The PDK used here is IHP SG13G2 with a modified .lib file: the timing, capacitance and power values were changed, while the .lef, .gds and wire RC files are unchanged. All results below are for the modified .lib, and differ from what the original PDK gives.

$ cat src/rtl/gate_window_ctrl_pkg.sv
// Shared types and helpers for the gate-window measurement sequencer.
// Holds the FSM state encoding and the saturation-ceiling helper.
package gate_window_ctrl_pkg;

    typedef enum logic [1:0] {
        ST_IDLE  = 2'd0,
        ST_COUNT = 2'd1,
        ST_HOLD  = 2'd2
    } gw_state_e;

    // All-ones value of an n-bit counter (n up to 63).
    function automatic logic [63:0] cnt_max(input int n);
        cnt_max = (64'd1 << n) - 64'd1;
    endfunction

endpackage

$ cat src/rtl/gate_window_ctrl_evt_edge_det.sv
// Rising-edge detector for the measured event, producing a 1-cycle pulse.
// Build macro EVT_SYNC_EN inserts a SYNC_STAGES-deep synchronizer ahead of it.
module evt_edge_det #(
    parameter int SYNC_STAGES = 2
) (
    input  logic clk,
    input  logic rst,
    input  logic i_event,
    output logic o_edge
);

    logic evt_s;
    logic evt_prev_p0;

    if (SYNC_STAGES < 2) begin : g_bad_sync_depth
        $error("evt_edge_det: SYNC_STAGES must be at least 2");
    end

`ifdef EVT_SYNC_EN
    logic [SYNC_STAGES-1:0] sync_p;

    always_ff @(posedge clk or posedge rst) begin
        if (rst) begin
            sync_p <= '0;
        end else begin
            sync_p <= {sync_p[SYNC_STAGES-2:0], i_event};
        end
    end

    assign evt_s = sync_p[SYNC_STAGES-1];
`else
    assign evt_s = i_event;
`endif

    // History tracks every cycle so a level already high at window open is not an edge.
    always_ff @(posedge clk or posedge rst) begin
        if (rst) begin
            evt_prev_p0 <= 1'b0;
        end else begin
            evt_prev_p0 <= evt_s;
        end
    end

    assign o_edge = evt_s & ~evt_prev_p0;

endmodule

$ cat src/rtl/gate_window_ctrl.sv
// Windowed event counter: arms a gate of programmable length, counts event edges
// inside it and offers the frozen count on a valid/ready port. Optional macro: EVT_SYNC_EN.
module gate_window_ctrl
    import gate_window_ctrl_pkg::*;
#(
    parameter int N_BIT       = 12,
    parameter int W_BIT       = 16,
    parameter int SYNC_STAGES = 2
) (
    input  logic             clk,
    input  logic             rst,
    input  logic             i_start,
    input  logic [W_BIT-1:0] i_win_len,
    input  logic             i_abort,
    input  logic             i_event,
    output logic             o_busy,
    output logic             o_gate,
    output logic [N_BIT-1:0] o_result,
    output logic             o_overflow,
    output logic             o_valid,
    input  logic             i_ready
);

    localparam logic [N_BIT-1:0] CNT_MAX   = N_BIT'(cnt_max(N_BIT));
    localparam logic [W_BIT-1:0] TIMER_ONE = W_BIT'(1);

    gw_state_e        state, state_nxt;
    logic [W_BIT-1:0] timer, timer_nxt;
    logic [N_BIT-1:0] cnt, cnt_nxt, cnt_upd;
    logic             ovf, ovf_nxt, ovf_upd;
    logic [N_BIT-1:0] result_q, result_nxt;
    logic             res_ovf_q, res_ovf_nxt;
    logic             evt_edge;

    function automatic logic [N_BIT-1:0] sat_inc(input logic [N_BIT-1:0] v);
        return (v == CNT_MAX) ? v : v + 1'b1;
    endfunction

    // A zero length still opens the gate for one cycle.
    function automatic logic [W_BIT-1:0] win_len_eff(input logic [W_BIT-1:0] len);
        return (len == '0) ? TIMER_ONE : len;
    endfunction

    evt_edge_det #(
        .SYNC_STAGES(SYNC_STAGES)
    ) u_edge (
        .clk    (clk),
        .rst    (rst),
        .i_event(i_event),
        .o_edge (evt_edge)
    );

    always_ff @(posedge clk or posedge rst) begin
        if (rst) begin
            state     <= ST_IDLE;
            timer     <= '0;
            cnt       <= '0;
            ovf       <= 1'b0;
            result_q  <= '0;
            res_ovf_q <= 1'b0;
        end else begin
            state     <= state_nxt;
            timer     <= timer_nxt;
            cnt       <= cnt_nxt;
            ovf       <= ovf_nxt;
            result_q  <= result_nxt;
            res_ovf_q <= res_ovf_nxt;
        end
    end

    always_comb begin
        state_nxt   = state;
        timer_nxt   = timer;
        cnt_nxt     = cnt;
        ovf_nxt     = ovf;
        result_nxt  = result_q;
        res_ovf_nxt = res_ovf_q;
        // An edge arriving at the ceiling is lost and flags overflow.
        cnt_upd     = evt_edge ? sat_inc(cnt) : cnt;
        ovf_upd     = ovf | (evt_edge & (cnt == CNT_MAX));

        case (state)
            ST_IDLE: begin
                if (i_start && !i_abort) begin
                    state_nxt = ST_COUNT;
                    timer_nxt = win_len_eff(i_win_len);
                    cnt_nxt   = '0;
                    ovf_nxt   = 1'b0;
                end
            end
            ST_COUNT: begin
                if (i_abort) begin
                    state_nxt = ST_IDLE;
                end else begin
                    cnt_nxt   = cnt_upd;
                    ovf_nxt   = ovf_upd;
                    timer_nxt = timer - 1'b1;
                    // Last gate cycle: its own edge is folded into the frozen result.
                    if (timer == TIMER_ONE) begin
                        result_nxt  = cnt_upd;
                        res_ovf_nxt = ovf_upd;
                        state_nxt   = ST_HOLD;
                    end
                end
            end
            ST_HOLD: begin
                if (i_abort || i_ready) begin
                    state_nxt = ST_IDLE;
                end
            end
            default: begin
                state_nxt = ST_IDLE;
            end
        endcase
    end

    assign o_busy     = (state == ST_COUNT) || (state == ST_HOLD);
    assign o_gate     = (state == ST_COUNT);
    assign o_valid    = (state == ST_HOLD);
    assign o_result   = result_q;
    assign o_overflow = res_ovf_q;

endmodule

$ cat config.mk
export PLATFORM = ihp-sg13g2
export DESIGN_NAME = gate_window_ctrl
export DESIGN_NICKNAME = d
export VERILOG_FILES = /design/src/rtl/gate_window_ctrl_pkg.sv /design/src/rtl/gate_window_ctrl_evt_edge_det.sv /design/src/rtl/gate_window_ctrl.sv
export SDC_FILE = /design/constraint.sdc
export NUM_CORES = 1
export LEC_CHECK = 0
export BUFFER_PORTS_ARGS = -buffer_cell sg13g2_buf_2
export CAP_MARGIN = 20
export CORE_MARGIN = 20
export CORE_UTILIZATION = 62
export DETAILED_ROUTE_END_ITERATION = 6
export HOLD_SLACK_MARGIN = 0.06
export LIB_FILES = /design/modified/sg13g2_stdcell_typ_1p20V_25C.lib
export PLACE_DENSITY = 0.91
export SYNTH_ARGS = -nofsm -noshare
export SYNTH_HDL_FRONTEND = slang
export SYNTH_SLANG_ARGS = --single-unit
$ cat constraint.sdc
create_clock -name clk -period 4.5 [get_ports clk]
set_input_delay 1.35 -clock clk [delete_from_list [all_inputs] [get_ports clk]]
set_output_delay 1.35 -clock clk [all_outputs]
set_load 0.02 [all_outputs]
$ cat ihp-sg13g2_excerpts/config.mk
# From ihp-sg13g2/config.mk (excerpt)
# A value set with ?= is a default, which the design's own settings replace.
export DONT_USE_CELLS += \
sg13g2_lgcp_1 \
sg13g2_sighold \
sg13g2_slgcp_1 \
sg13g2_dfrbp_2
export CORE_MARGIN ?= 17.5
export PLACE_DENSITY ?= 0.65
export MIN_ROUTING_LAYER    ?= Metal2
export MAX_ROUTING_LAYER    ?= Metal5
$ cat ihp-sg13g2_excerpts/tech.lef
# From ihp-sg13g2/lef/sg13g2_tech.lef (excerpt)
LAYER Metal2
  TYPE ROUTING ;
  DIRECTION VERTICAL ;
  PITCH 0.48 ;
  WIDTH 0.20 ;
END Metal2
LAYER Metal3
  TYPE ROUTING ;
  DIRECTION HORIZONTAL ;
  PITCH 0.42 ;
  WIDTH 0.20 ;
END Metal3
LAYER Metal4
  TYPE ROUTING ;
  DIRECTION VERTICAL ;
  PITCH 0.48 ;
  WIDTH 0.20 ;
END Metal4
LAYER Metal5
  TYPE ROUTING ;
  DIRECTION HORIZONTAL ;
  PITCH 0.42 ;
  WIDTH 0.20 ;
END Metal5
# From ihp-sg13g2/lef/sg13g2_stdcell.lef (excerpt)
SITE CoreSite
  CLASS CORE ;
  SIZE 0.48 BY 3.78 ;
END CoreSite
$ cat ihp-sg13g2_excerpts/setRC.tcl
# From ihp-sg13g2/setRC.tcl (excerpt)
# Resistance in kohm and capacitance in pF, per um of wire. Final timing uses extracted values instead.
set_layer_rc -layer Metal2 -resistance 2.53519E-03 -capacitance 1.69121E-04
set_layer_rc -layer Metal3 -resistance 1.54329E-03 -capacitance 1.82832E-04
set_layer_rc -layer Metal4 -resistance 6.31424E-04 -capacitance 1.66454E-04
set_layer_rc -layer Metal5 -resistance 6.84051E-04 -capacitance 8.57431E-05
set_wire_rc -signal -resistance 2.07259E-03 -capacitance 1.73072E-04
set_wire_rc -clock -resistance 2.48603E-03 -capacitance 1.44812E-04
$ cat ihp-sg13g2_excerpts/modified/cells.lib
/* modified .lib (not the original values) */
/* An excerpt, not the whole library; the values are the modified ones that the flow read. It holds,
   for a selection of cell families, the type with the most total area after synthesis of the first
   run. Some cells of the worst setup path after synthesis of the first run are included. Some of
   that path's arcs have their delay table, with only the index points near the path's slews and
   loads. Further tables are examples, with their first few index points only. Other cells,
   attributes and tables are omitted. */
/* /design/modified/sg13g2_stdcell_typ_1p20V_25C.lib (modified) */
library (sg13g2_stdcell_typ_1p20V_25C) {
  delay_model : table_lookup;
  capacitive_load_unit (1,pf);
  leakage_power_unit : "1pW";
  time_unit : "1ns";
  voltage_unit : "1V";
  nom_voltage : 1.2;
  power_lut_template (POWER_7x7ds1) {
    variable_1 : input_transition_time;
    variable_2 : total_output_net_capacitance;
  }
  lu_table_template (TIMING_DELAY_7x7ds1) {
    variable_1 : input_net_transition;
    variable_2 : total_output_net_capacitance;
  }
  power_lut_template (passive_POWER_7x1ds1) {
    variable_1 : input_transition_time;
  }
  cell (sg13g2_a21oi_1) {
    area : 9.072;
    cell_leakage_power : 207.203;
    pin (Y) {
      direction : "output";
      function : "!((A1*A2)+B1)";
      timing () {
        related_pin : "A1";
        timing_sense : negative_unate;
        timing_type : combinational;
        cell_rise (TIMING_DELAY_7x7ds1) {
          index_1 ("0.0186, 0.0966, 0.174");
          index_2 ("0.001, 0.0234, 0.039");
          values ( \
            "0.0548849, 0.209083, 0.314421", \
            "0.0849979, 0.24706, 0.352894", \
            "0.101482, 0.278989, 0.38617" \
          );
        }
      }
      internal_power () {
        related_pin : "B1";
        rise_power (POWER_7x7ds1) {
          index_1 ("0.0186, 0.0966");
          index_2 ("0.001, 0.0234");
          values ( \
            "0.0030426, 0.00364966", \
            "0.00296195, 0.00331201" \
          );
        }
      }
    }
    pin (A1) {
      direction : "input";
      capacitance : 0.00310434;
    }
    pin (A2) {
      direction : "input";
      capacitance : 0.00314097;
    }
    pin (B1) {
      direction : "input";
      capacitance : 0.00296464;
    }
  }
  cell (sg13g2_and3_1) {
    area : 12.7008;
    cell_leakage_power : 219.993;
    pin (X) {
      direction : "output";
      function : "(A*B*C)";
      timing () {
        related_pin : "A";
        timing_sense : positive_unate;
        timing_type : combinational;
        cell_rise (TIMING_DELAY_7x7ds1) {
          index_1 ("0.0186, 0.0966");
          index_2 ("0.001, 0.0234");
          values ( \
            "0.102486, 0.188679", \
            "0.138738, 0.225513" \
          );
        }
      }
    }
    pin (A) {
      direction : "input";
      capacitance : 0.00251036;
    }
    pin (B) {
      direction : "input";
      capacitance : 0.00248927;
    }
    pin (C) {
      direction : "input";
      capacitance : 0.00249726;
    }
  }
  cell (sg13g2_buf_1) {
    area : 7.2576;
    cell_leakage_power : 166.579;
    pin (X) {
      direction : "output";
      function : "A";
      timing () {
        related_pin : "A";
        timing_sense : positive_unate;
        timing_type : combinational;
        cell_fall (TIMING_DELAY_7x7ds1) {
          index_1 ("0.0186, 0.0966, 0.174");
          index_2 ("0.001, 0.0234, 0.039");
          values ( \
            "0.0437396, 0.0895495, 0.118502", \
            "0.0709495, 0.117973, 0.146981", \
            "0.0874994, 0.135675, 0.164773" \
          );
        }
      }
    }
    pin (A) {
      direction : "input";
      capacitance : 0.00233129;
    }
  }
  cell (sg13g2_dfrbpq_1) {
    area : 48.9888;
    cell_leakage_power : 969.98;
    pin (Q) {
      direction : "output";
      function : "IQ";
      timing () {
        related_pin : "CLK";
        timing_sense : non_unate;
        timing_type : rising_edge;
        cell_rise (TIMING_DELAY_7x7ds1) {
          index_1 ("0.0186, 0.0966");
          index_2 ("0.001, 0.0234, 0.039");
          values ( \
            "0.200079, 0.283592, 0.339036", \
            "0.24817, 0.332419, 0.388012" \
          );
        }
      }
    }
    pin (CLK) {
      direction : "input";
      capacitance : 0.00282507;
      internal_power () {
        rise_power (passive_POWER_7x1ds1) {
          index_1 ("0.0186, 0.0966");
          values ( \
            "0.0106049, 0.0102341" \
          );
        }
      }
    }
    pin (D) {
      direction : "input";
      capacitance : 0.00144801;
    }
    pin (RESET_B) {
      direction : "input";
      capacitance : 0.00518839;
    }
    ff (IQ,IQN) {
      clear : "RESET_B'";
      clocked_on : "CLK";
      next_state : "D";
    }
  }
  cell (sg13g2_inv_1) {
    area : 5.4432;
    cell_leakage_power : 118.446;
    pin (Y) {
      direction : "output";
      function : "!(A)";
      timing () {
        related_pin : "A";
        timing_sense : negative_unate;
        timing_type : combinational;
        cell_rise (TIMING_DELAY_7x7ds1) {
          index_1 ("0.0186, 0.0966");
          index_2 ("0.001, 0.0234, 0.039");
          values ( \
            "0.0176856, 0.0730113, 0.110198", \
            "0.0342567, 0.109546, 0.148214" \
          );
        }
      }
    }
    pin (A) {
      direction : "input";
      capacitance : 0.00352696;
    }
  }
  cell (sg13g2_mux2_1) {
    area : 18.144;
    cell_leakage_power : 362.118;
    pin (X) {
      direction : "output";
      function : "(!S*A0)+(S*A1)";
      timing () {
        related_pin : "A0";
        timing_sense : positive_unate;
        timing_type : combinational;
        cell_rise (TIMING_DELAY_7x7ds1) {
          index_1 ("0.0186, 0.0966, 0.174");
          index_2 ("0.001, 0.0234");
          values ( \
            "0.0863164, 0.163473", \
            "0.125117, 0.202637", \
            "0.151521, 0.230016" \
          );
        }
      }
    }
    pin (A0) {
      direction : "input";
      capacitance : 0.00269713;
    }
    pin (A1) {
      direction : "input";
      capacitance : 0.00279807;
    }
    pin (S) {
      direction : "input";
      capacitance : 0.0048988;
    }
  }
  cell (sg13g2_nand2_1) {
    area : 7.2576;
    cell_leakage_power : 76.3709;
    pin (Y) {
      direction : "output";
      function : "!(A*B)";
    }
    pin (A) {
      direction : "input";
      capacitance : 0.00256848;
    }
    pin (B) {
      direction : "input";
      capacitance : 0.00265053;
    }
  }
  cell (sg13g2_nand3b_1) {
    area : 12.7008;
    pin (Y) {
      direction : "output";
      function : "!(!A_N*B*C)";
      timing () {
        related_pin : "B";
        timing_sense : negative_unate;
        timing_type : combinational;
        cell_fall (TIMING_DELAY_7x7ds1) {
          index_1 ("0.0186, 0.0966");
          index_2 ("0.001, 0.0234");
          values ( \
            "0.0826603, 0.282857", \
            "0.119111, 0.33213" \
          );
        }
      }
    }
    pin (A_N) {
      direction : "input";
      capacitance : 0.00197808;
    }
    pin (B) {
      direction : "input";
      capacitance : 0.00264605;
    }
    pin (C) {
      direction : "input";
      capacitance : 0.00266096;
    }
  }
  cell (sg13g2_nand4_1) {
    area : 10.8864;
    pin (Y) {
      direction : "output";
      function : "!(A*B*C*D)";
      timing () {
        related_pin : "D";
        timing_sense : negative_unate;
        timing_type : combinational;
        cell_fall (TIMING_DELAY_7x7ds1) {
          index_1 ("0.174, 0.3294, 0.6408");
          index_2 ("0.001, 0.0234");
          values ( \
            "0.185955, 0.460751", \
            "0.22416, 0.520402", \
            "0.275822, 0.620894" \
          );
        }
      }
    }
    pin (A) {
      direction : "input";
      capacitance : 0.00255522;
    }
    pin (B) {
      direction : "input";
      capacitance : 0.0026792;
    }
    pin (C) {
      direction : "input";
      capacitance : 0.00269587;
    }
    pin (D) {
      direction : "input";
      capacitance : 0.00266941;
    }
  }
  cell (sg13g2_nor2b_1) {
    area : 9.072;
    pin (Y) {
      direction : "output";
      function : "!(A+!B_N)";
      timing () {
        related_pin : "B_N";
        timing_sense : positive_unate;
        timing_type : combinational;
        cell_fall (TIMING_DELAY_7x7ds1) {
          index_1 ("0.0186, 0.0966, 0.174, 0.3294");
          index_2 ("0.001, 0.0234");
          values ( \
            "0.0589287, 0.112919", \
            "0.0923238, 0.147495", \
            "0.113054, 0.169206", \
            "0.141796, 0.200574" \
          );
        }
      }
    }
    pin (A) {
      direction : "input";
      capacitance : 0.00298195;
    }
    pin (B_N) {
      direction : "input";
      capacitance : 0.00231125;
    }
  }
  cell (sg13g2_nor4_1) {
    area : 10.8864;
    cell_leakage_power : 165.605;
    pin (Y) {
      direction : "output";
      function : "!(A+B+C+D)";
    }
    pin (A) {
      direction : "input";
      capacitance : 0.00304648;
    }
    pin (B) {
      direction : "input";
      capacitance : 0.00306306;
    }
    pin (C) {
      direction : "input";
      capacitance : 0.00303178;
    }
    pin (D) {
      direction : "input";
      capacitance : 0.00288924;
    }
  }
  cell (sg13g2_o21ai_1) {
    area : 9.072;
    cell_leakage_power : 174.763;
    pin (Y) {
      direction : "output";
      function : "!((A1+A2)*B1)";
      timing () {
        related_pin : "A2";
        timing_sense : negative_unate;
        timing_type : combinational;
        cell_rise (TIMING_DELAY_7x7ds1) {
          index_1 ("0.0186, 0.0966, 0.174");
          index_2 ("0.001, 0.0234");
          values ( \
            "0.0883105, 0.32671", \
            "0.132725, 0.380508", \
            "0.163898, 0.43306" \
          );
        }
      }
      internal_power () {
        related_pin : "B1";
        rise_power (POWER_7x7ds1) {
          index_1 ("0.0186, 0.0966, 0.174");
          index_2 ("0.001, 0.0234");
          values ( \
            "0.00271004, 0.00353186", \
            "0.00246462, 0.00315416", \
            "0.00270189, 0.00292268" \
          );
        }
      }
    }
    pin (A1) {
      direction : "input";
      capacitance : 0.00310183;
    }
    pin (A2) {
      direction : "input";
      capacitance : 0.00307335;
    }
    pin (B1) {
      direction : "input";
      capacitance : 0.00295286;
    }
  }
  cell (sg13g2_or2_1) {
    area : 9.072;
    cell_leakage_power : 120.64;
    pin (X) {
      direction : "output";
      function : "(A+B)";
      timing () {
        related_pin : "A";
        timing_sense : positive_unate;
        timing_type : combinational;
        cell_rise (TIMING_DELAY_7x7ds1) {
          index_1 ("0.0186, 0.0966, 0.174");
          index_2 ("0.001, 0.0234, 0.039");
          values ( \
            "0.0755314, 0.163937, 0.222137", \
            "0.125331, 0.214438, 0.272709", \
            "0.157446, 0.247718, 0.305934" \
          );
        }
      }
    }
    pin (A) {
      direction : "input";
      capacitance : 0.00219719;
    }
    pin (B) {
      direction : "input";
      capacitance : 0.00204444;
    }
  }
  cell (sg13g2_xnor2_1) {
    area : 14.5152;
    cell_leakage_power : 334.999;
    pin (Y) {
      direction : "output";
      function : "!(A^B)";
      timing () {
        related_pin : "A";
        timing_sense : non_unate;
        timing_type : combinational;
        cell_rise (TIMING_DELAY_7x7ds1) {
          index_1 ("0.0186, 0.0966");
          index_2 ("0.001, 0.0234, 0.039");
          values ( \
            "0.0451488, 0.154724, 0.229368", \
            "0.0680084, 0.181424, 0.25637" \
          );
        }
      }
    }
    pin (A) {
      direction : "input";
      capacitance : 0.00668993;
    }
    pin (B) {
      direction : "input";
      capacitance : 0.00605509;
    }
  }
}
Results with the modified .lib:
Word-level counts from Yosys, hierarchy flattened
Index checks and enable logic that the tools add are counted.
{"block": "classes", "n_mux": 17, "order_cmp": 0, "div": 0, "n_eq_ne": 8, "bitwise": 5, "shifts": 0, "n_reduce_logical": 10, "n_addsub": 2, "multipliers": 0}
{"operator": "$mux 12", "n": 4}
{"operator": "$mux 16", "n": 3}
{"operator": "$pmux 16 s2", "n": 1}
{"operator": "$pmux 12 s2", "n": 1}
{"operator": "$eq 16x1->1 const B", "n": 1}
{"operator": "$logic_not 16->1", "n": 1}
{"operator": "$sub 16x1->16 const B", "n": 1}
{"operator": "$add 12x1->12 const B", "n": 1}
{"operator": "$eq 12x12->1 const B", "n": 1}
{"operator": "$reduce_and 3->1", "n": 3}
{"operator": "$mux 2", "n": 4}
{"operator": "$pmux 2 s3", "n": 1}
{"operator": "$ne 2x2->1 const B", "n": 2}
{"operator": "$ne 3x2->1 const B", "n": 1}
{"operator": "$and 1x1->1", "n": 2}
{"operator": "$eq 2x1->1 const B", "n": 1}
{"operator": "$eq 2x2->1 const B", "n": 1}
{"operator": "$logic_not 2->1", "n": 1}
{"operator": "$logic_or 1x1->1", "n": 2}
{"operator": "$mux 1", "n": 2}
{"operator": "$ne 2x1->1 const B", "n": 1}
{"operator": "$not 1->1", "n": 2}
{"operator": "$pmux 1 s2", "n": 1}
{"operator": "$reduce_bool 2->1", "n": 1}
{"operator": "3 further kinds", "n": 3}
{"block": "word_totals", "ramBits": 0, "latch_bits": 0, "out_inout_bits": 16, "n_memories": 0, "rom_bits": 0, "word_cells": 49, "reg_bits": 45}

Depth between registers and ports, before layout
Gate-level depths: netlist of the first run.
{"block": "depth", "ltp_word": 6, "depth_mapped": 7, "depth_no_buf": 5}

Modules after synthesis
Synthesis of the first run repeated with hierarchy kept, for this count alone.
{"block": "hier_totals", "hier_cells": 312, "hier_area_um2": 4633.6}
{"module": "gate_window_ctrl", "seq_area_each_um2": 2155.5, "n_inst": 1, "cells_per_inst": 309, "area_each_um2": 4566.5}
{"module": "evt_edge_det", "seq_area_each_um2": 49.0, "n_inst": 1, "cells_per_inst": 3, "area_each_um2": 67.1}

Worst setup path after synthesis of the first run
OpenSTA, ideal clock, no wires.
{"block": "synth_timing", "kind": "input to register", "from": "in i_event", "to": "reg result_q[11], in the netlist o_result[11]", "t_arrival_ns": 2.243, "required_time_ns": 4.311, "setup_time_ns": 0.189, "path_stages": 6, "slack_ns": 2.067, "cell_sequence": "nand3b_1 buf_1 nor4_2 nand4_1 nor2b_1 o21ai_1"}
{"block": "synth_via", "elab_chain_cells": 2}
{"item": "start, declared", "line_no": "gate_window_ctrl.sv:15", "rtl": "input logic i_event,"}
{"item": "$and 1x1->1", "line_no": "gate_window_ctrl_evt_edge_det.sv:44", "rtl": "assign o_edge = evt_s & ~evt_prev_p0;"}
{"item": "$mux 12", "line_no": "gate_window_ctrl.sv:79", "rtl": "cnt_upd = evt_edge ? sat_inc(cnt) : cnt;"}
{"item": "end signal, assigned", "line_no": "gate_window_ctrl.sv:66", "rtl": "result_q <= result_nxt;"}
{"item": "end, declared", "line_no": "gate_window_ctrl.sv:31", "rtl": "logic [N_BIT-1:0] result_q, result_nxt;"}
No other way between the ends.
A chain may end at the register's enable or synchronous reset.

Worst setup path in the final report of the first run
Ends and elaborated chain as after synthesis.

Cells and area after synthesis of the first run, for the excerpt's cell types
{"lib_cell": "dfrbpq_1", "n": 45, "total_area_um2": 2204.5}
{"lib_cell": "o21ai_1", "n": 39, "total_area_um2": 353.8}
{"lib_cell": "a21oi_1", "n": 29, "total_area_um2": 263.1}
{"lib_cell": "nand2_1", "n": 27, "total_area_um2": 196.0}
{"lib_cell": "nor4_1", "n": 14, "total_area_um2": 152.4}
{"lib_cell": "mux2_1", "n": 8, "total_area_um2": 145.2}
{"lib_cell": "inv_1", "n": 19, "total_area_um2": 103.4}
{"lib_cell": "buf_1", "n": 13, "total_area_um2": 94.3}
{"lib_cell": "nor2b_1", "n": 10, "total_area_um2": 90.7}
{"lib_cell": "nand4_1", "n": 8, "total_area_um2": 87.1}
{"lib_cell": "and3_1", "n": 4, "total_area_um2": 50.8}
{"lib_cell": "or2_1", "n": 4, "total_area_um2": 36.3}
{"lib_cell": "nand3b_1", "n": 2, "total_area_um2": 25.4}
{"lib_cell": "xnor2_1", "n": 1, "total_area_um2": 14.5}
{"lib_cell": "types not in the excerpt (11)", "n": 80, "total_area_um2": 787.1}
{"lib_cell": "total", "n": 303, "total_area_um2": 4604.6}

Worst setup path after synthesis of the first run, arc by arc
OpenSTA, ideal clock, no wires.
{"block": "synth_launch", "kind": "input to register", "input_arrival_ns": 1.3500}
{"lib_cell": "nand3b_1", "arc": "B to Y", "edges": "rise to fall", "input_transition_ns": 0.0000, "load_pF": 0.0023, "cell_delay_ns": 0.0854}
{"lib_cell": "buf_1", "arc": "A to X", "edges": "fall to fall", "input_transition_ns": 0.0753, "load_pF": 0.0334, "cell_delay_ns": 0.1288}
{"lib_cell": "nor4_2", "arc": "D to Y", "edges": "fall to rise", "input_transition_ns": 0.0912, "load_pF": 0.0204, "cell_delay_ns": 0.2031}
{"lib_cell": "nand4_1", "arc": "D to Y", "edges": "rise to fall", "input_transition_ns": 0.2691, "load_pF": 0.0052, "cell_delay_ns": 0.2631}
{"lib_cell": "nor2b_1", "arc": "B_N to Y", "edges": "fall to fall", "input_transition_ns": 0.1632, "load_pF": 0.0029, "cell_delay_ns": 0.1149}
{"lib_cell": "o21ai_1", "arc": "A2 to Y", "edges": "fall to rise", "input_transition_ns": 0.0278, "load_pF": 0.0014, "cell_delay_ns": 0.0982}
{"block": "synth_path_end", "t_arrival_ns": 2.2435, "required_time_ns": 4.3105, "slack_ns": 2.0671}

Results with the modified .lib:
==> results of run 1 <==
through the flow:
stage | instance area, sq um | hold slack (ns) | setup WS [ns] | total power [mW] | std cells
2_1_floorplan | 4600 | 0.351 | 2.07 | 0.630 | 303
4_1_cts | 5190 | 0.363 | 2.03 | 0.852 | 364
3_3_place_gp | 5030 | 0.348 | 1.89 | 0.659 | 352
5_1_grt | 5190 | 0.374 | 1.91 | 0.878 | 364
3_5_place_dp | 5030 | 0.350 | 1.83 | 0.664 | 352
6_report | 5190 | 0.361 | 2.01 | 0.850 | 364
layout by cell type, fill, tap and decap left out, drive strengths merged:
cell type,synthesis,final
a21o,6,6
a21oi,29,29
a22oi,10,10
and2,5,5
and3,4,4
and4,1,1
buf,13,74
dfrbpq,45,45
inv,19,19
mux2,8,8
nand2,27,27
nand2b,10,10
nand3,14,14
nand3b,2,2
nand4,8,8
nor2,19,19
nor2b,10,10
nor3,9,9
nor4,17,17
o21ai,39,39
or2,4,4
or3,2,2
or4,1,1
xnor2,1,1
routing by layer:
metal	global-route usage	routed length, um
Metal4	0	363
Metal2	0.209	4570
Metal3	0.114	3690
Metal5	0	0
cell families (layout without fill, tap and decap cells):
family | count (synthesis) | after routing | synth area share
buffers and inverters | 32 | 93 | 0.0430
and+or+nand+nor | 133 | 133 | 0.270
muxes | 8 | 8 | 0.0315
AOI/OAI and AO/OA | 84 | 84 | 0.174
DFF | 45 | 45 | 0.479
xor gates and xnor gates | 1 | 1 | 0.00315
sequential cells by signal, summed over array words and instances, names as in the netlist:
| signal | cells |
|---|---|
| state | 2 |
| o_result | 12 |
| o_overflow | 1 |
| cnt | 12 |
| timer | 16 |
| u_edge.evt_prev_p0 | 1 |
| ovf | 1 |
power breakdown:
part | total, mW | switching, mW | internal [mW]
logic | 0.0919 | 0.0499 | 0.0420
clock network | 0.190 | 0.0858 | 0.104
registers | 0.569 | 0.0216 | 0.547
total | 0.850 | 0.157 | 0.693
cell type report:
cell class,instances,share of cell area
flip-flops and latches,45,0.425
inverters,19,0.0199
clock buffers,12,0.0304
multi-input cells,226,0.425
repair buffers,62,0.0997
synth_stat cells (all sizes together):
cell type / count
a21o: 6
a21oi: 29
a22oi: 10
and2: 5
and3: 4
and4: 1
buf: 13
dfrbpq: 45
inv: 19
mux2: 8
nand2: 27
nand2b: 10
nand3: 14
nand3b: 2
nand4: 8
nor2: 19
nor2b: 10
nor3: 9
nor4: 17
o21ai: 39
or2: 4
or3: 2
or4: 1
xnor2: 1
worst min-delay path, stage by stage (launching register included):
cell and delay, ns:
sg13g2_dfrbpq_1 0.23, sg13g2_inv_1 0.03, sg13g2_a21oi_1 0.05
worst paths after layout:
path / to / slack (ns) / cells past startpoint
worst max-delay path: o_result[11] / 2.01 / 6
worst max register to register: o_result[6] / 2.47 / 4
min in group asynchronous: timer[2] / 1.44 / 2
worst min-delay path: o_overflow / 0.36 / 2
max in group asynchronous: cnt[11] / 2.45 / 5
worst min register to register: o_overflow / 0.36 / 2
==> results.txt, run 1 <==
The first-pass detailed-route iteration total came out at 4. The arrival time of data at the critical path endpoint is 2.47 ns. STA classifies the critical path startpoint as an input pin. The synthesized netlist contains 25 unique library cells. The die boundary height came out at 126 um. For this run, the top clock speed supported by timing is 402 MHz. In this run the number of H-tree levels came out at 3.

The signal on the critical path passes through buf_2, nand3b_1, nor4_2, nand4_1, nor2b_1, o21ai_1. The area growth from synthesis to layout is 12.6%. For this run, the number of Yosys warnings is 1. The number of buffers inserted for hold repair after clock tree synthesis came out at 0.

The mean instance size in the synthesized netlist came out at 15.2 sq um. The tree is rooted in a sg13g2_buf_4. The detailed placement HPWL came out at 6850 um. In this run the worst setup path begins at i_event. Setup violations remaining at the end of the flow were counted as 0.

The source of the worst hold timing path is o_overflow. The first global-routing pass estimated 14,000 um of wire. The register area is 2200 sq um. The worst slew margin relative to its limit is 0.752. The cell count after synthesis is 303. The count of endpoints failing hold in the final timing report came out at 0.

For the pin with the worst max-slew slack, the measured transition is 0.622 ns. The count of clock tree sinks is 45. The number of antenna diodes came out at 0.

The overall global routing resource usage came out at 0.0776. The site row count came out at 22. Counting I/O delays and the setup requirement, the final critical path takes 2.49 ns. Yosys attributes the largest share of cell area to sg13g2_dfrbpq_1 (48%), sg13g2_o21ai_1 (7.7%), sg13g2_a21oi_1 (5.7%), sg13g2_nand2_1 (4.3%), sg13g2_nor4_1 (3.3%).

The worst register-to-register path begins at timer[8]. The setup total negative slack is 0 ns. The core utilization of the finished layout came out at 0.726. The number of nets with antenna violations after routing came out at 0.

The initial DRC count is 131. The clock slew at the register clock pins of the worst setup and hold paths is 0.04 ns. In this run the post-CTS setup repair buffer count came out at 0. After filler insertion, the fill cell instance count of the layout stands at 324.

The remaining global-route overflow came out at 0. The maximum resistive drop on vdd came out at 1.18 mV. The maximum number of pins on one net before global-route repair came out at 9. The total detailed-routing wirelength came out at 8620 um. The via count of the first global-routing pass is 2,365. The number of buffers and inverters on the critical path came out at 1. The master of the slowest instance on the critical path is sg13g2_nand4_1. The flip-flop and latch count after synthesis came out at 45. The number of max-fanout violations in the final report came out at 0. Of the cells placed in the final design, the portion with a size suffix greater than 1 is 0.143. The register area share after synthesis is 0.479. The run finished with clean final reports. The floorplan step set the die width to 126 um. The average vias per placed instance came out at 6.55. The worst stage delay on the critical path came out at 0.31 ns. Along the worst path, the maximum fanout reaches 6.

The path category of the worst min-delay check is reg -> reg. The synthesized design spends more area on one cell type than any other, namely sg13g2_dfrbpq_1. The top cell family by delay on the critical path is simple AND/OR/NAND/NOR gates. The insertion delay of the later-clocked pin in the worst-skew pair came out at 0.19 ns. In this run the deepest clock path goes through 2 buffers.

TritonCTS built the clock tree. The critical path data required time is 4.48 ns. The initial core utilization came out at 0.644.

Gates resized during post-CTS repair numbered 0. The final cycle utilization of the critical path came out at 0.552. The worst setup path is captured at a register. The full die area is 15,900 sq um. The number of pins exceeding their max-slew limit in the final report came out at 0. The wire length per cell after detailed routing came out at 23.7 um.

Setup repair after global routing left no endpoint under its margin. The total vias in the final route came out at 2,384. Counting every net in the synthesized netlist gives 325. Buffers placed on the I/O ports in this run total 37. The share of synthesized area in the top cell type comes to 0.479. The placeable core region came out at 7150 sq um. The power per unit of standard cell area is 164 nW/um^2. The worst-case clock skew is 0.00511 ns. The number of antenna violations at the first check in global routing was 0. The total CTS buffers came out at 9. The number of placed I/O pins is 38. The placer congestion estimate is 0.528.

The tapcell count came out at 0. The multi-input gate area in the final layout came out at 2200 sq um. The number of max-cap violations is 0. The static leakage power is 254 nW. The number of nets in the final layout came out at 385.

The synthesized netlist occupies a cell area of 4600 sq um. For this run, design rule violations remaining after detail routing come to 0. The critical path in this run is classified as in -> reg.
Note: power is estimated with default switching activity, not from simulation.
==> run 2, diff against run 1 <==
--- a/config.mk
+++ b/config.mk
@@ -8,11 +8,11 @@
 export BUFFER_PORTS_ARGS = -buffer_cell sg13g2_buf_2
 export CAP_MARGIN = 20
 export CORE_MARGIN = 20
-export CORE_UTILIZATION = 62
+export CORE_UTILIZATION = 52
 export DETAILED_ROUTE_END_ITERATION = 6
 export HOLD_SLACK_MARGIN = 0.06
 export LIB_FILES = /design/modified/sg13g2_stdcell_typ_1p20V_25C.lib
-export PLACE_DENSITY = 0.91
+export PLACE_DENSITY = 0.82
 export SYNTH_ARGS = -nofsm -noshare
 export SYNTH_HDL_FRONTEND = slang
 export SYNTH_SLANG_ARGS = --single-unit
==> constraint.sdc (replaced) <==
create_clock -name clk -period 2.13 [get_ports clk]
set_input_delay 0.639 -clock clk [delete_from_list [all_inputs] [get_ports clk]]
set_output_delay 0.639 -clock clk [all_outputs]
set_load 0.02 [all_outputs]
Results with the modified .lib:
==> run 2 against run 1 <==
Critical endpoint is now o_busy; via count up 3.0%; highest routed layer is now Metal5; total power rose by 110%; cell area is 1.3% higher.
==> results.txt, run 2 (synthesis results as in run 1) <==
The flow ran to the end, and the final reports show no timing, DRC or antenna violations. The critical path in this run is classified as reg -> out. The length in cells of the worst reg-to-reg path came out at 5 (+1). The via count of the first global-routing pass was 2,533 (+7.1%). The count of placed standard cells including taps was 361 (+2.6%). The total power draw came out at 1.80 mW (+110%).

The maximum clock insertion buffer count came to 2 (unchanged). The number of nets in the final layout came out at 394 (+2.3%). The number of max-fanout violations in the final report came out at 0 (unchanged).

The total CTS buffers was 9 (unchanged). The number of antenna diodes came out at 0 (unchanged). The total detailed-routing wirelength is 9050 um (+4.9%). The worst-case setup slack after placement is 0.239 ns (-1.59 ns).

The number of flip-flops under the largest register name came out at 16 (unchanged). The number of pins exceeding their max-slew limit in the final report is 0 (unchanged). The number of max-cap violations is 0 (unchanged).

The maximum number of pins on one net before global-route repair came out at 9 (unchanged). The clock slew at the register clock pins of the worst setup and hold paths is 0.04 ns (about the same). The full die area came out at 18,000 sq um (+13%).

The number of buffers inserted for hold repair after clock tree synthesis is 0 (unchanged). The worst-case clock skew is 0.00237 ns (-0.00274 ns). The detailed-route DRC error count came out at 0 (unchanged). Leaving out fill and tap cells, the most frequent cell in the layout is sg13g2_dfrbpq_1. The global-route wire length before repair came out at 14,900 um (+6.4%). The number of instances on the worst hold path is 2 (unchanged). TritonCTS built the clock tree.

The static leakage power came to 379 nW (+49%). The number of levels in the clock H-tree is 3 (unchanged). The tapcell count is 0 (unchanged). The first-pass detailed-route iteration total is 4 (unchanged). The setup slack after layout is 0.389 ns (-1.62 ns). The startpoint identified for the worst hold timing path is o_overflow. The time the final worst path needs with I/O delays and setup came out at 1.74 ns.

The critical path data required time came out at 1.49 ns (-2.99 ns). The setup total negative slack came to 0 ns (unchanged). The detailed placement HPWL is 7140 um (+4.1%).

The total of buffers placed on input and output ports is 37 (unchanged). The total vias in the final route was 2,456 (+3.0%). The overall global routing resource usage is 0.0727 (-0.00493). The power per unit of standard cell area came out at 343 nW/um^2 (+110%). The Metal3 demand-to-capacity share in global routing is 0.109 (-0.00478). The initial core utilization came to 0.542 (-0.102). The count of final setup violators is 0 (unchanged).

The routing usage on Metal4 was 0.000266 (+0.000266). The remaining global-route overflow came out at 0 (unchanged). The number of nets with antenna violations after routing came out at 0 (unchanged). The share of final-layout standard cells stronger than drive strength 1 is 0.139 (-0.00345). The non-filler instance count after layout is 373 (+2.5%). The hold slack is 0.363 ns (+0.00217 ns). Compared with the post-synthesis result, the final layout area differs by 14.0%.

The site row count came out at 24 (+9.1%). The width of the die is 134 um (+6.3%). The library cells used most frequently in the layout, excluding fill and tap cells, are sg13g2_dfrbpq_1 (45), sg13g2_buf_2 (40), sg13g2_o21ai_1 (39). The top register by number of flip-flops is timer. The slew at the pin with the worst max-slew slack is 0.419 ns (-0.203 ns).

The insertion delay of the later-clocked pin in the worst-skew pair is 0.19 ns (about the same). Setup repair after global routing left no endpoint under its margin. Timing would allow up to 574 MHz. The count of endpoints failing hold in the final timing report came out at 0 (unchanged). The maximum fanout along the worst path came out at 8 (+2). The worst slew margin relative to its limit is 0.833 (+0.0811). The average vias per placed instance came to 6.58 (+0.53%). The worst reg2reg path startpoint is cnt[8]. The die boundary height came to 134 um (+6.3%). The final cycle utilization of the critical path came out at 0.817. The worst setup path is captured at a primary output.

The busiest layer in global routing is Metal2. The count of clock tree sinks is 45 (unchanged). The initial DRC count came out at 196 (+50%). The wire length per cell after detailed routing is 24.2 um (+2.4%). The path class of the tightest hold or removal check is reg -> reg.

The number of placed I/O pins came out at 38 (unchanged). The endpoint identified for the worst register-to-register timing path is cnt[2]. The maximum resistive drop on vdd came out at 4.81 mV (+310%). The number of antenna violations at the first check in global routing is 0 (unchanged).

The worst setup path is launched from a register. The cell at the root of the clock tree is sg13g2_buf_4. The slack of the worst reg-to-reg path came to 0.40 ns (-2.07 ns).

The post-CTS setup buffer count is 0 (unchanged). The path with the worst hold slack has its endpoint at o_overflow. The placeable core region came out at 8490 sq um (+19%). The placer congestion estimate came out at 0.516 (-2.4%).

The Metal2 usage came out at 0.192 (-0.0170). The post-cts repair resize count is 0 (unchanged). The arrival time of data at the critical path endpoint is 1.10 ns (-1.37 ns).
## run 2: changes by cell type in the layout (fill, tap and decap cells not counted)
cell	previous run	this run
sg13g2_buf_1	25	34
## run 2: how the worst max path moves through the flow
stage	cells past startpoint	start	to	slack, ns
3_5_place_dp	7	i_event	cnt[2]	0.24
6_report	5	state[0]	o_busy	0.39
3_3_place_gp	7	i_abort	timer[3]	0.30
4_1_cts	5	state[0]	o_busy	0.37
2_1_floorplan	6	i_event	o_result[11]	0.41
5_1_grt	7	cnt[2]	cnt[9]	0.26
## run 2: critical path, cell delays in order, from the launching register on
cell and delay, ns:
sg13g2_dfrbpq_1 0.27, sg13g2_nand2b_1 0.08, sg13g2_buf_1 0.14, sg13g2_inv_1 0.15
sg13g2_or2_1 0.18, sg13g2_buf_2 0.09
## run 2: layout make-up
class	instances	area [sq um]
Fill cell	464	3240
Sequential cell	45	2200
Multi-Input combinational cell	226	2200
Timing Repair Buffer	71	582
Clock buffer	12	158
Inverter	19	103
## run 2: where the power goes
part           internal (mW)  switching (mW)
Clock                  0.219           0.183
Combinational         0.0906           0.107
Sequential              1.16          0.0452
## run 2: through the flow
step                      instance area (sq um)  utilization
after global placement                     5090        0.600
after floorplan                            4600            -
final                                      5250        0.618
after detailed placement                   5090        0.600
after CTS                                  5250        0.618
after global routing                       5250        0.618
## run 2: layer usage
layer | share of wire | routed length (um) | vias up
Metal4 | 0.047 | 424 | 2
Metal3 | 0.44 | 3940 | 79
Metal5 | 0.0031 | 28 | -
Metal1 | - | - | 1257
Metal2 | 0.51 | 4650 | 1118
==> run 3, diff against run 2 <==
==> constraint.sdc (replaced) <==
create_clock -name clk -period 1.5 [get_ports clk]
set_input_delay 0.45 -clock clk [delete_from_list [all_inputs] [get_ports clk]]
set_output_delay 0.45 -clock clk [all_outputs]
set_load 0.02 [all_outputs]
Results with the modified .lib:
==> run 3 against run 2 <==
Clock power is 56% higher; sequential share of layout area is 3.0 points lower; global-route usage is 0.33 points higher; critical path type is now reg -> reg; total power is 47% higher; critical path depth is 1 higher; flip-flop and latch count stayed put; combinational power is 58% higher; setup slack worse by 0.37 ns; core utilization is 4.9 points higher; cell area is 7.8% higher.
==> results.txt, run 3 (synthesis results as in run 1) <==
The clock period could shrink to 1.48 ns. The slew at the pin with the worst max-slew slack came out at 0.275 ns (-0.144 ns). The site row count is 24 (unchanged). The number of max-cap violations is 0 (unchanged). The remaining global-route overflow is 0 (unchanged). STA classifies the critical path endpoint as a register. The initial core utilization came out at 0.542 (unchanged). The tapcell count is 0 (unchanged).

The initial DRC count came to 172 (-12%). The number of nets with antenna violations after routing came out at 0 (unchanged). The die boundary height is 134 um (unchanged). The number of nets in the final layout came out at 437 (+11%). The startpoint type of the worst setup path is a register. The maximum clock insertion buffer count is 2 (unchanged).

The top achievable clock speed came out at 676 MHz. The detailed placement HPWL came to 7480 um (+4.8%). The wire length per cell after detailed routing is 23.1 um (-4.9%). The area added between synthesis and finish came out at 23.0%. The internal power consumption is 2.14 mW (+46%). The detailed-route DRC error count is 0 (unchanged).

The maximum resistive drop on vdd came out at 7.72 mV (+60%). The insertion delay of the later-clocked pin in the worst-skew pair came out at 0.19 ns (about the same). The switching fraction of total power came out at 0.192 (+0.00574).

The global-route wire length before repair is 15,300 um (+3.0%). The share of final-layout standard cells stronger than drive strength 1 came to 0.171 (+0.0320). The most critical setup path has its startpoint at cnt[9]. The part of the power in the clock network came out at 0.237 (+0.014). The placer congestion estimate was 0.515 (about the same). The worst slew margin relative to its limit was 0.891 (+0.0575). The number of antenna violations at the first check in global routing came out at 0 (unchanged).

The number of flip-flops under the largest register name came out at 16 (unchanged). The length in cells of the worst reg-to-reg path came out at 6 (+1). The worst-case setup slack after placement came out at -0.0462 ns (-0.285 ns). The placement-stage cell area is 5370 sq um (+5.4%). The overall global routing resource usage came out at 0.0759 (+0.00326). The width of the die was 134 um (unchanged). The library cell used most frequently in the layout, excluding fill and tap cells, is sg13g2_buf_1. The wire length on Metal4 is 627 um (+48%). The total vias in the final route was 2,630 (+7.1%). The via count of the first global-routing pass is 2,548 (+0.59%). The run finished with clean final reports. The count of final setup violators came out at 0 (unchanged).

The static leakage power came out at 340 nW (-10%). The routing usage on Metal4 is 0.00107 (+0.000799). The top register by number of flip-flops is timer. The power per unit of standard cell area is 468 nW/um^2 (+36%).

The path category of the worst min-delay check is reg -> reg. The total detailed-routing wirelength came out at 9690 um (+7.1%). The number of pins exceeding their max-slew limit in the final report was 0 (unchanged).

In the layout the commonest cells are sg13g2_buf_1 (69), sg13g2_buf_2 (51), sg13g2_dfrbpq_1 (42). In the finished design, the share of the clock period the worst path needs comes to 0.987. The number of levels in the clock H-tree came to 3 (unchanged). The count of clock tree sinks came out at 45 (unchanged).

TritonCTS built the clock tree. The worst-case clock skew is 0.00804 ns (+0.00567 ns). The sequential group share of total power came out at 0.645 (-0.022).

The share of power burned in combinational logic came out at 0.118 (+0.008). The slack of the worst reg-to-reg path came out at 0.02 ns (-0.38 ns). The number of antenna diodes came out at 0 (unchanged). The number of placed I/O pins came to 38 (unchanged). The maximum number of pins on one net before global-route repair came to 9 (unchanged). The cell at the root of the clock tree is sg13g2_buf_4. The count of endpoints failing hold in the final timing report came out at 0 (unchanged). The terminus of the critical flop-to-flop path is cnt[4]. The power dissipated by switching net loads came out at 0.508 mW (+52%). The clock slew at the register clock pins of the worst setup and hold paths is 0.04 ns (about the same).

The most critical setup path has its endpoint at cnt[4]. The core utilization of the finished layout came out at 0.667 (+0.0485). The total power draw was 2.65 mW (+47%). The Metal3 wirelength from detailed routing came out at 4140 um (+5.0%). The full die area came to 18,000 sq um (unchanged). The Metal3 demand-to-capacity share in global routing is 0.110 (+0.000796). The total routed wire length on the Metal2 layer is 4920 um (+5.8%). The critical path data required time came out at 1.53 ns (+0.04 ns). The setup slack after layout is 0.0200 ns (-0.369 ns).

The first-pass detailed-route iteration total came out at 4 (unchanged). The total of buffers placed on input and output ports was 37 (unchanged). The average vias per placed instance is 6.26 (-4.9%).

In this run the critical register-to-register path is launched from cnt[9]. In this run the most used layer during global routing was Metal2. The setup total negative slack is 0 ns (unchanged).

The maximum fanout along the worst path is 6 (-2). The post-route cell area came out at 5660 sq um (+7.8%). The number of max-fanout violations in the final report came out at 0 (unchanged).

The arrival time of data at the critical path endpoint came out at 1.51 ns (+0.41 ns). The Metal2 usage is 0.205 (+0.0133). The placeable core region is 8490 sq um (unchanged). The total CTS buffers came out at 9 (unchanged). By startpoint and endpoint, the worst setup path is classified as reg -> reg. The number of buffers inserted for hold repair after clock tree synthesis came out at 0 (unchanged).
[run 3: power groups by stage]
stage	clock network (mW)	registers, mW	logic [mW]
final	0.628	1.71	0.312
after global routing	0.679	1.72	0.347
after CTS	0.642	1.70	0.300
after detailed placement	0	1.72	0.299
after global placement	0	1.72	0.288
after floorplan	0	1.71	0.184
[run 3: metrics by stage]
step           cells  hold WS, ns
3_5_place_dp     394        0.348
2_1_floorplan    303        0.351
5_1_grt          420        0.348
6_report         420        0.358
4_1_cts          410        0.358
3_3_place_gp     394        0.346
[run 3: cell type report]
cell class,instances,area (sq um)
fillers,449,2830
multi-input cells,226,2230
flip-flops and latches,45,2210
repair buffers,114,931
clock buffers,16,187
inverters,19,103
[run 3: worst min path at each step]
stage,startpoint,to,slack [ns],cells after the start
final,o_overflow,o_overflow,0.36,2
after global routing,i_event,u_edge.evt_prev_p0,0.35,1
after CTS,i_event,u_edge.evt_prev_p0,0.36,1
after detailed placement,o_overflow,o_overflow,0.35,2
after global placement,o_overflow,o_overflow,0.35,2
after floorplan,ovf,ovf,0.35,2
[run 3: routing by layer]
metal	share of wire	vias to the layer above
Metal5	0	-
Metal4	0.065	0
Metal3	0.43	107
Metal2	0.51	1175
Metal1	-	1348
[run 3: what timing repair did]
item	in CTS	in global routing
setup endpoints to repair	0	19
setup buffers	0	10
gates resized for setup	0	8
[run 3: critical path, stage by stage (launching register included)]
cell,delay [ns]
sg13g2_dfrbpq_1,0.25
sg13g2_nand4_1,0.29
sg13g2_or2_1,0.26
sg13g2_nor4_2,0.15
sg13g2_buf_1,0.13
sg13g2_o21ai_1,0.15
sg13g2_nand2_1,0.10
